## src/rtl/conv_operand_feeder.sv

```systemverilog
// conv_operand_feeder: sequences one convolution window into a PE chain.
// Holds an N-entry weight file, issues one tap (x, w, initial psum) per
// accepted activation, then waits D cycles for the chain to drain and pulses
// o_done.
module conv_operand_feeder #(
  parameter int XW  = 8,
  parameter int WW  = 8,
  parameter int BW1 = 16,
  parameter int N   = 9,
  parameter int D   = 4,
  parameter int AW  = 4
) (
  input  logic           i_clk,
  input  logic           i_rst_n,
  input  logic           i_w_we,
  input  logic [AW-1:0]  i_w_addr,
  input  logic [WW-1:0]  i_w_data,
  input  logic [BW1-1:0] i_bias,
  input  logic           i_start,
  output logic           o_busy,
  input  logic           i_x_valid,
  input  logic [XW-1:0]  i_x,
  output logic           o_x_ready,
  output logic [XW-1:0]  o_x,
  output logic [WW-1:0]  o_w,
  output logic [BW1-1:0] o_psum,
  output logic           o_valid,
  output logic           o_first,
  output logic           o_last,
  output logic           o_done
);

  localparam int TCW = $clog2(N + 1);
  localparam int DCW = $clog2(D + 1);

  typedef enum logic [1:0] {
    S_IDLE  = 2'd0,
    S_FEED  = 2'd1,
    S_DRAIN = 2'd2
  } state_t;

  state_t                r_state;
  state_t                w_state_nxt;
  logic [TCW-1:0]        r_tap_cnt;
  logic [DCW-1:0]        r_drain_cnt;
  logic signed [BW1-1:0] r_bias;
  logic signed [WW-1:0]  r_wmem [2**AW];

  logic signed [XW-1:0]  r_x_p1;
  logic signed [WW-1:0]  r_w_p1;
  logic signed [BW1-1:0] r_psum_p1;
  logic                  r_vld_p1;
  logic                  r_first_p1;
  logic                  r_last_p1;

  logic                  w_xfer;
  logic                  w_tap_first;
  logic                  w_tap_last;
  logic                  w_drain_end;
  logic                  w_w_addr_ok;

  // The feeder is only ready in FEED, so the handshake reduces to valid in FEED.
  assign w_xfer      = (r_state == S_FEED) && i_x_valid;
  assign w_tap_first = (r_tap_cnt == '0);
  assign w_tap_last  = (r_tap_cnt == TCW'(N - 1));
  assign w_drain_end = (r_drain_cnt == DCW'(D));
  assign w_w_addr_ok = ({{(32-AW){1'b0}}, i_w_addr} < 32'(N));

  // State register.
  always_ff @(posedge i_clk) begin
    if (!i_rst_n) r_state <= S_IDLE;
    else          r_state <= w_state_nxt;
  end

  // Next-state logic and state-decoded outputs.
  always_comb begin
    w_state_nxt = r_state;
    o_x_ready   = 1'b0;
    o_busy      = 1'b0;
    o_done      = 1'b0;
    case (r_state)
      S_IDLE: begin
        if (i_start) w_state_nxt = S_FEED;
      end
      S_FEED: begin
        o_x_ready = 1'b1;
        o_busy    = 1'b1;
        if (w_xfer && w_tap_last) w_state_nxt = S_DRAIN;
      end
      S_DRAIN: begin
        o_busy = 1'b1;
        if (w_drain_end) begin
          o_done      = 1'b1;
          w_state_nxt = S_IDLE;
        end
      end
      default: w_state_nxt = S_IDLE;
    endcase
  end

  // Tap and drain counters plus the bias latched at window start.
  always_ff @(posedge i_clk) begin
    if (!i_rst_n) begin
      r_tap_cnt   <= '0;
      r_drain_cnt <= '0;
      r_bias      <= '0;
    end else begin
      case (r_state)
        S_IDLE: begin
          if (i_start) begin
            r_bias    <= $signed(i_bias);
            r_tap_cnt <= '0;
          end
        end
        S_FEED: begin
          if (w_xfer) begin
            if (w_tap_last) r_drain_cnt <= '0;
            else            r_tap_cnt   <= r_tap_cnt + TCW'(1);
          end
        end
        S_DRAIN: begin
          // The o_last cycle is drain count 0; o_done fires at count D.
          if (!w_drain_end) r_drain_cnt <= r_drain_cnt + DCW'(1);
        end
        default: ;
      endcase
    end
  end

  // Weight file: written only while idle and only for addresses below N.
  always_ff @(posedge i_clk) begin
    if (i_w_we && (r_state == S_IDLE) && w_w_addr_ok)
      r_wmem[i_w_addr] <= $signed(i_w_data);
  end

  // Stage p0 -> p1: register the tap one cycle after its handshake; data holds when idle.
  always_ff @(posedge i_clk) begin
    if (!i_rst_n) begin
      r_x_p1     <= '0;
      r_w_p1     <= '0;
      r_psum_p1  <= '0;
      r_vld_p1   <= 1'b0;
      r_first_p1 <= 1'b0;
      r_last_p1  <= 1'b0;
    end else begin
      r_vld_p1   <= w_xfer;
      r_first_p1 <= w_xfer && w_tap_first;
      r_last_p1  <= w_xfer && w_tap_last;
      if (w_xfer) begin
        r_x_p1    <= $signed(i_x);
        r_w_p1    <= r_wmem[AW'(r_tap_cnt)];
        r_psum_p1 <= w_tap_first ? r_bias : '0;
      end
    end
  end

  assign o_x     = r_x_p1;
  assign o_w     = r_w_p1;
  assign o_psum  = r_psum_p1;
  assign o_valid = r_vld_p1;
  assign o_first = r_first_p1;
  assign o_last  = r_last_p1;

endmodule

```

## config.mk

```make
export PLATFORM = asap7
export DESIGN_NAME = conv_operand_feeder
export DESIGN_NICKNAME = d
export VERILOG_FILES = /design/src/rtl/conv_operand_feeder.sv
export SDC_FILE = /design/constraint.sdc
export NUM_CORES = 1
export LEC_CHECK = 0
export BUFFER_PORTS_ARGS = -buffer_cell BUFx2_ASAP7_75t_R
export CAP_MARGIN = 20
export CORE_UTILIZATION = 50
export CORNER = TC
export CTS_CLUSTER_DIAMETER = 40
export DETAILED_ROUTE_END_ITERATION = 10
export PLACE_DENSITY = 0.81
export SLEW_MARGIN = 40
export SYNTH_ARGS = -nofsm -noshare
export SYNTH_HDL_FRONTEND = slang
export SYNTH_SLANG_ARGS = --single-unit
```

## constraint.sdc

```tcl
# times in ps, capacitances in fF
create_clock -name i_clk -period 460 [get_ports i_clk]
set_input_delay 46 -clock i_clk [delete_from_list [all_inputs] [get_ports i_clk]]
set_output_delay 46 -clock i_clk [all_outputs]
set_load 5 [all_outputs]
```

==> results of run 1 <==
==> cells in the mapped netlist (2+ instances only) <==
library cell	number	area share, %
INVx2	3	0.21
BUFx4f	4	0.55
OAI22x1	16	2.8
AO21x1	11	1.1
AND3x1	11	1.1
AND4x1	3	0.36
BUFx2	30	2.6
AND2x2	8	0.83
OR3x1	9	0.94
OA211x2	73	10
NAND2x1	119	12
BUFx3	17	1.8
BUFx6f	2	0.35
NOR2x1	18	1.9
OR5x1	8	1.1
INVx1	82	4.3
OR2x2	9	0.94
DFFHQNx1	132	46
OR4x1	5	0.61
OA21x2	74	9.0
==> final cells by class <==
type                       instances  area (um2)
clock buffer                      27        5.93
clock inverter                     5       0.452
fill                             747        66.7
inverter                          85        3.76
multi-input combinational        369        37.1
sequential                       132        38.5
tap                               94        2.74
timing repair buffer             112        8.56
==> cell usage in the layout (no fill, tap or decap), drive strengths merged, types with 5 or more instances in the layout <==
master,netlist,routed
OR2,9,9
OR5,8,8
AO21,11,11
NOR2,18,18
AND2,8,8
DFFHQN,132,132
OR3,9,9
OA21,74,74
OAI22,16,16
AND3,11,11
BUF,54,139
NAND2,119,119
OR4,5,5
INV,85,90
OA211,73,73
==> power groups by stage <==
stage	Combinational, mW	Sequential [mW]	Clock, mW
floorplan	0.150	0.473	0
global placement	0.165	0.477	0
detailed placement	0.168	0.478	0
CTS	0.173	0.468	0.419
global route	0.183	0.471	0.431
finish	0.175	0.468	0.417
==> worst max-delay path: stages, from the launching register on <==
cell,delay (ps)
DFFHQNx1,105
INVx2,45
OA211x2,55
OA211x2,32
OR5x1,41
OA211x2,36
==> flip-flops by register name, summed over array words and instances, names as in the netlist, 2 cells and up <==
signal and flops:
r_wmem 72, r_bias 16, o_x 8, o_w 8, r_tap_cnt 4, r_drain_cnt 3
r_state 2, o_psum 16
==> per-stage QoR <==
step,instance area (um2),setup slack [ps]
after floorplan,84.1,194
after global placement,88.2,149
after detailed placement,88.7,144
after CTS,96.8,138
after global routing,97.1,126
final,97.1,130
==> cells by family (layout without fill, tap and decap cells) <==
family	Yosys count	count (layout)	share of synthesized area (%)
AND/OR/NAND/NOR	192	192	20.7
buffers and inverters	139	229	10.1
flip-flops	132	132	45.8
AO/OA/AOI/OAI	177	177	23.5
==> per-layer routing <==
layer	track usage, %	wire length [um]
M2	21.1	637
M3	16.8	762
M4	3.63	173
M5	2.33	40
M6	0	0
M7	0	0
==> path summary, 6_finish.rpt <==
path                            slack, ps    endpoint  depth (start not counted)         start
worst max-delay path                  130      o_w[0]                          5  r_tap_cnt[0]
worst min-delay path                    7  r_state[1]                          4       i_rst_n
worst max register to register        130      o_w[0]                          5  r_tap_cnt[0]
worst min register to register         48   o_psum[8]                          1     r_bias[8]
==> summary.txt, run 1 <==
outcome -> finished, final reports clean
setup total negative slack -> 0 ps
Worst Path Required -> 535 ps
Cell Count Post-Placement -> 765
part of the power in combinational logic -> 16.5%
Chip Height -> 15.0 um
antenna diode count -> 0
capturing element type of the critical path -> register
Tcrit/Tclk final -> 71.7%
setup clock skew after layout -> 5.93 ps
residual DRC count -> 0
H-tree depth -> 4
maximum fanout count along the critical path -> 17
Chip Width -> 15.0 um
relative slew slack -> 48.1%
number of nets with antenna violations after routing -> 0
CTS hold repair buffers -> 24
share of synthesized registers carrying an async set or reset -> 0%
commonest register cell after synthesis -> DFFHQNx1
starting DRC count in detailed routing -> 120
vias in the first global route -> 5,319
critical path type -> reg2reg
internal power consumption -> 0.805 mW
post-CTS setup buffer count -> 0
final weighted congestion of routability-driven global placement -> 0.558
clock root cell -> BUFx4
Seq/Total Area, Yosys -> 45.8%
unrepaired setup endpoints after global routing -> false
largest voltage drop on the vdd net -> 2910 uV
I/O pin cnt -> 79
Detailed Routing Iterations Pass 1 -> 4
worst slack on hold paths -> 7.49 ps
Sink Count -> 132
via density per instance -> 7.04
Longest Clk Path Bufs -> 2
number of max-capacitance violations reported -> 0
Final Instance Count excl. Fillers -> 824
leakage power total -> 87.6 nW
pin count of the biggest net entering global routing -> 46
post-layout total power -> 1.06 mW
Sw Share -> 24.1%
warnings from Yosys -> 3
path type of the worst min-delay path -> in2reg
post_cts resized -> 0
worst-skew pair later-pin latency -> 85 ps
total via count in the routed design -> 5,797
WP data arrival -> 405 ps
post-synthesis cell area -> 84.1 um2
total grt overflow -> 0
fraction of power consumed by sequential logic -> 44.1%
Syn-to-layout area delta -> 15.5%
detailed-route wire length per cell -> 1.96 um
ratio of cells with drive above 1 in the final layout -> 43.0%
total count of max-transition violations in the final report -> 0
final number of hold-violating endpoints -> 0
total die area -> 224 um2
global-route wire length before repair -> 2.59 mm
Syn Area/Cell -> 0.131 um2
utilization after layout -> 59.3%
core footprint -> 164 um2
P_sw -> 0.255 mW
transition at the pin with the smallest max-transition slack -> 166 ps
clock power share -> 39.4%
syn nets -> 681
total clock buffers created by CTS -> 17
number of distinct library cell variants in the gate-level netlist after synthesis -> 26
clock-pin slew of the registers on the worst-case setup and hold paths -> 16 ps
final-stage net count -> 758
post-detailed-placement half-perimeter wirelength -> 1.11 mm
count of buffers inserted at the top-level ports -> 78
power per cell area -> 10,900 nW/um2
CTS tree -> done
Final Routed Wirelength -> 1.61 mm
Fmax -> 3030 MHz
number of standard-cell rows in the floorplan -> 47
GRT Overall Usage -> 8.94%
Synth Register Bits -> 132
synthesized instance count -> 640
category of the worst setup path launch point -> register
starting density of the core -> 51.3%
minimum period implied by the final worst setup slack -> 330 ps
final setup violating endpoints -> 0
(Power assumes the default switching activity.)
==> run 2, diff against run 1 <==
Clock period 460 ps to 320 ps, I/O delays scaled along.
==> run 2 against run 1 <==
- via count grew 1.5%
- worst hold slack worse by 4.8 ps
- total power rose by 46%
- register-to-register slack worse by 100 ps
- wire length increased by 3.8%
- highest routed layer unchanged
==> summary.txt, run 2 (same netlist as run 1, synthesis figures left out) <==
total die area -> 224 um2 (unchanged)
Detailed Routing Iterations Pass 1 -> 4 (unchanged)
crit path cell chain -> BUFx3 -> INVx1 -> AND2x2 -> AND4x1 -> BUFx2
starting DRC count in detailed routing -> 161 (+34%)
CTS hold repair buffers -> 40 (+67%)
largest voltage drop on the vdd net -> 5840 uV (+100%)
register ranked first by flip-flop count -> r_wmem
sum of buffers and inverters on the critical path -> 3 (+2)
R2R setup slack -> 26 ps (-104 ps)
Sink Count -> 132 (unchanged)
Worst Path Required -> 288 ps (-247 ps)
slack of the critical path -> 19.3 ps (-111 ps)
post-CTS setup buffer count -> 0 (unchanged)
critical path type -> reg2out
I/O pin cnt -> 79 (unchanged)
transition at the pin with the smallest max-transition slack -> 144 ps (-22.0 ps)
capturing element type of the critical path -> output port
CTS tree -> done
total via count in the routed design -> 5,885 (+1.5%)
total grt overflow -> 0 (unchanged)
WP data arrival -> 269 ps (-137 ps)
worst-skew pair later-pin latency -> 83 ps (about the same)
H-tree depth -> 4 (unchanged)
clock-pin slew of the registers on the worst-case setup and hold paths -> 15 ps (about the same)
vias in the first global route -> 5,513 (+3.6%)
Longest Clk Path Bufs -> 2 (unchanged)
CP max-delay cell -> DFFHQNx1
Final Routed Wirelength -> 1.68 mm (+3.8%)
worst setup timing slack at the placement stage -> 33.2 ps (-110 ps)
category of the worst setup path launch point -> register
Chip Height -> 15.0 um (unchanged)
M2 Usage GRT -> 21.9% (+0.83 points)
ratio of cells with drive above 1 in the final layout -> 45.5% (+2.5 points)
Syn-to-layout area delta -> 18.7%
grt M3 use -> 18.0% (+1.2 points)
setup total negative slack -> 0 ps (unchanged)
post-route cell area -> 99.8 um2 (+2.8%)
global-route layer with the greatest usage -> M2
starting density of the core -> 51.3% (unchanged)
post-detailed-placement half-perimeter wirelength -> 1.15 mm (+3.6%)
leading cell type in the layout, fill and taps excluded -> DFFHQNx1
Largest register FFs -> 72 (unchanged)
Chip Width -> 15.0 um (unchanged)
setup clock skew after layout -> 5.05 ps (-0.880 ps)
Final Instance Count excl. Fillers -> 857 (+4.0%)
number of nets with antenna violations after routing -> 0 (unchanged)
antenna diode count -> 0 (unchanged)
total count of max-transition violations in the final report -> 0 (unchanged)
outcome -> finished, final reports clean
minimum period implied by the final worst setup slack -> 301 ps
M2 Routed Length -> 671 um (+5.3%)
post-layout total power -> 1.54 mW (+46%)
total clock buffers created by CTS -> 17 (unchanged)
commonest cells after routing, fill and taps aside -> 131 x DFFHQNx1, 126 x BUFx2, 119 x NAND2x1, 82 x INVx1, 74 x OA21x2
Critical Path Start -> r_state[1]
destination of the worst hold path -> r_wmem[2][4]
endpoint of the lowest-slack register-to-register path -> o_w[6]
clock root cell -> BUFx4
Tcrit/Tclk final -> 94.0%
start point of the worst hold path -> i_w_data[4]
detailed-route wire length per cell -> 1.96 um (-0.16%)
delay of the slowest cell on the worst path -> 53 ps (-52 ps)
grt M4 use -> 2.87% (-0.77 points)
core footprint -> 164 um2 (unchanged)
post_cts resized -> 0 (unchanged)
leakage power total -> 90.9 nW (+3.8%)
length of routed M4 wiring -> 157 um (-9.2%)
Register-to-Register Path Depth -> 5 (unchanged)
final weighted congestion of routability-driven global placement -> 0.585 (+4.8%)
unrepaired setup endpoints after global routing -> false
Critical R2R Launch -> r_tap_cnt[0]
Cell Count Post-Placement -> 777 (+1.6%)
pin count of the biggest net entering global routing -> 33 (-28%)
relative slew slack -> 55.0% (+6.9 points)
M3 wire length -> 804 um (+5.5%)
maximum fanout count along the critical path -> 6 (-11)
number of max-capacitance violations reported -> 0 (unchanged)
path type of the worst min-delay path -> in2reg
final setup violating endpoints -> 0 (unchanged)
final number of hold-violating endpoints -> 0 (unchanged)
Hold Path Cell Cnt -> 3 (-1)
Worst path top cell family by delay -> buffers and inverters
via density per instance -> 6.87 (-2.4%)
number of standard-cell rows in the floorplan -> 47 (unchanged)
GRT Overall Usage -> 9.30% (+0.36 points)
final-stage net count -> 791 (+4.4%)
residual DRC count -> 0 (unchanged)
Fmax -> 3330 MHz
power per cell area -> 15,500 nW/um2 (+42%)
area post-placement -> 89.6 um2 (+1.1%)
global-route wire length before repair -> 2.71 mm (+4.5%)
count of buffers inserted at the top-level ports -> 78 (unchanged)
run 2: cell types whose count changed in the layout (fill, tap and decap cells not counted), sizes merged:
| cell | delta |
|---|---|
| BUF | +30 |
| CKINVDC | +1 |
| INV | +2 |
run 2: worst max-delay path by stage:
stage | cells past startpoint | end | slack [ps]
global route | 5 | o_done | 5
detailed placement | 5 | o_w[6] | 33
global placement | 5 | o_w[1] | 38
CTS | 5 | o_done | 18
finish | 5 | o_done | 19
floorplan | 7 | r_wmem[8][5] | 54
run 2: through the flow:
stage          hold WS [ps]  utilization [%]
2_1_floorplan          51.4                -
3_3_place_gp           52.6             54.7
3_5_place_dp           52.7             54.7
4_1_cts                1.12             60.6
5_1_grt              0.0873             60.9
6_report               2.73             60.9
run 2: worst min-delay path, delay by kind of cell:
family | cells | cell delay [ps]
buffers and inverters | 2 | 41
AO/OA/AOI/OAI | 1 | 25
run 2: cell type report:
class / instances / area [um2]
inverter: 85 / 3.76
clock buffer: 24 / 5.73
timing repair buffer: 145 / 11.0
clock inverter: 8 / 0.991
sequential: 132 / 38.5
multi-input combinational: 369 / 37.1
tap: 94 / 2.74
fill: 762 / 64.0
run 2: metal layers:
layer	share of wire, %	vias to the layer above
M2	40	3159
M4	9.4	47
M6	0	0
M5	2.5	0
M3	48	330
M7	0	-
M1	-	2349
run 2: power by group:
group          leakage [nW]  switching (mW)  internal [mW]
Sequential             29.7          0.0598          0.613
Combinational          51.5           0.107          0.152
Clock                  9.78           0.216          0.396
==> run 3, diff against run 2 <==
Settings changed: CTS_BUF_LIST from default to BUFx4_ASAP7_75t_R BUFx8_ASAP7_75t_R BUFx16f_ASAP7_75t_R.
==> run 3 against run 2 <==
- worst hold slack hardly changed
- combinational power is 7.7% higher
- largest cell class unchanged
- critical endpoint is now o_busy
- sequential power hardly changed
- sequential share of layout area decreased by 1.9 points
- largest power group is now the clock network
- critical path depth unchanged
==> summary.txt, run 3 (same netlist as run 1, synthesis figures left out) <==
Detailed Routing Iterations Pass 1 -> 4 (unchanged)
starting density of the core -> 51.3% (unchanged)
number of standard-cell rows in the floorplan -> 47 (unchanged)
post-CTS setup buffer count -> 0 (unchanged)
vias in the first global route -> 5,832 (+5.8%)
Final Routed Wirelength -> 1.74 mm (+4.1%)
WP data arrival -> 277 ps (+9 ps)
via density per instance -> 6.88 (+0.18%)
count of buffers inserted at the top-level ports -> 78 (unchanged)
final-stage net count -> 846 (+7.0%)
worst-skew pair later-pin latency -> 107 ps (+23 ps)
total clock buffers created by CTS -> 17 (unchanged)
endpoint of the lowest-slack register-to-register path -> o_w[0]
maximum fanout count along the critical path -> 5 (-1)
starting DRC count in detailed routing -> 198 (+23%)
Register-to-Register Path Depth -> 5 (unchanged)
clock root cell -> BUFx4
global-route wire length before repair -> 2.84 mm (+4.8%)
GRT Overall Usage -> 9.68% (+0.38 points)
final weighted congestion of routability-driven global placement -> 0.585 (unchanged)
path type of the worst min-delay path -> in2reg
Longest Clk Path Bufs -> 2 (unchanged)
ratio of cells with drive above 1 in the final layout -> 49.3% (+3.8 points)
Syn-to-layout area delta -> 24.7%
power per cell area -> 15,700 nW/um2 (+1.8%)
capturing element type of the critical path -> output port
Critical R2R Launch -> r_tap_cnt[0]
relative slew slack -> 55.7% (+0.73 points)
critical path type -> reg2out
Hold Path Cell Cnt -> 4 (+1)
leading cell type in the layout, fill and taps excluded -> BUFx2
category of the worst setup path launch point -> register
outcome -> finished, final reports clean
detailed-route wire length per cell -> 1.91 um (-2.2%)
final setup violating endpoints -> 0 (unchanged)
unrepaired setup endpoints after global routing -> false
setup clock skew after layout -> 7.27 ps (+2.23 ps)
start point of the worst hold path -> i_w_data[7]
clock-pin slew of the registers on the worst-case setup and hold paths -> 15 ps (about the same)
Tcrit/Tclk final -> 96.6% (+2.7 points)
post-detailed-placement half-perimeter wirelength -> 1.15 mm (unchanged)
CTS tree -> done
pin count of the biggest net entering global routing -> 33 (unchanged)
Sink Count -> 132 (unchanged)
residual DRC count -> 0 (unchanged)
number of max-capacitance violations reported -> 0 (unchanged)
worst slack on hold paths -> 2.71 ps (-0.0253 ps)
Largest register FFs -> 72 (unchanged)
total grt overflow -> 0 (unchanged)
Chip Width -> 15.0 um (unchanged)
R2R setup slack -> 23 ps (-2 ps)
minimum period implied by the final worst setup slack -> 309 ps (+8.57 ps)
total count of max-transition violations in the final report -> 0 (unchanged)
commonest cells after routing, fill and taps aside -> 180 x BUFx2, 131 x DFFHQNx1, 119 x NAND2x1, 81 x INVx1, 74 x OA21x2
total via count in the routed design -> 6,274 (+6.6%)
setup total negative slack -> 0 ps (unchanged)
leakage power total -> 97.2 nW (+6.8%)
Fmax -> 3230 MHz (-2.8%)
number of nets with antenna violations after routing -> 0 (unchanged)
I/O pin cnt -> 79 (unchanged)
largest voltage drop on the vdd net -> 6810 uV (+17%)
Chip Height -> 15.0 um (unchanged)
Worst Path Required -> 288 ps (about the same)
total die area -> 224 um2 (unchanged)
register ranked first by flip-flop count -> r_wmem
antenna diode count -> 0 (unchanged)
H-tree depth -> 4 (unchanged)
transition at the pin with the smallest max-transition slack -> 142 ps (-2.35 ps)
destination of the worst hold path -> r_wmem[6][7]
final number of hold-violating endpoints -> 0 (unchanged)
Filler Cells Inserted -> 727 (-4.6%)
utilization after layout -> 64.0% (+3.1 points)
core footprint -> 164 um2 (unchanged)
run 3: changes by cell type in the layout (fill, tap and decap cells not counted), moves of 4 or more:
cell | previous run | this run
BUFx2 | 126 | 180
BUFx10 | 19 | 0
INVx2 | 3 | 7
BUFx24 | 4 | 0
BUFx16f | 0 | 20
run 3: critical path, stage by stage, from the launching register on:
cell and delay (ps):
DFFHQNx1 53, BUFx3 26, INVx1 15, AND2x2 29, OR2x2 22, BUFx2 26
run 3: timing repair:
item	in CTS	in global routing
hold buffers	102	1
gates resized for setup	2	1
endpoints found under the hold margin	99	1
endpoints found under the setup margin	1	1
run 3: per-stage QoR:
| stage | worst slack, ps | power, mW | instances | cell area, um2 |
|---|---|---|---|---|
| 3_3_place_gp | 38.3 | 0.927 | 777 | 89.6 |
| 4_1_cts | 3.32 | 1.65 | 911 | 105 |
| 3_5_place_dp | 33.2 | 0.932 | 777 | 89.6 |
| 2_1_floorplan | 54.2 | 0.895 | 640 | 84.1 |
| 5_1_grt | 0.0389 | 1.69 | 912 | 105 |
| 6_report | 10.8 | 1.65 | 912 | 105 |
run 3: cell type report:
cell class / instances / area [um2] / share of cell area (%)
Sequential cell: 132 / 38.5 / 36.7
Multi-Input combinational cell: 369 / 37.2 / 35.5
Timing Repair Buffer: 200 / 15.0 / 14.3
Clock buffer: 21 / 6.52 / 6.21
Inverter: 85 / 3.78 / 3.60
Tap cell: 94 / 2.74 / 2.61
Clock inverter: 11 / 1.17 / 1.11
run 3: per-layer routing:
layer | part of all wire, % | wire length, um | track usage [%] | vias up
M6 | 0 | 0 | 0 | 0
M7 | 0 | 0 | 0 | -
M1 | - | - | - | 2459
M2 | 39 | 688 | 22.7 | 3371
M5 | 2.6 | 46 | 2.54 | 0
M4 | 10 | 174 | 2.94 | 52
M3 | 48 | 835 | 19.0 | 392
run 3: worst max path at each step:
stage                 start            to  slack (ps)  cells after the start
3_3_place_gp   r_tap_cnt[0]        o_w[1]          38                      5
3_5_place_dp   r_tap_cnt[0]        o_w[6]          33                      5
4_1_cts          r_state[1]        o_done           3                      5
5_1_grt          r_state[1]        o_done        0.04                      5
6_report         r_state[0]        o_busy          11                      5
2_1_floorplan    r_state[0]  r_wmem[8][5]          54                      7
run 3: report_power, final:
part           leakage, nW  total, mW  switching [mW]  internal [mW]
sequential            29.7      0.674          0.0600          0.613
combinational         56.0      0.279           0.112          0.167
clock                 11.5      0.698           0.244          0.454
total                 97.2       1.65           0.416           1.23
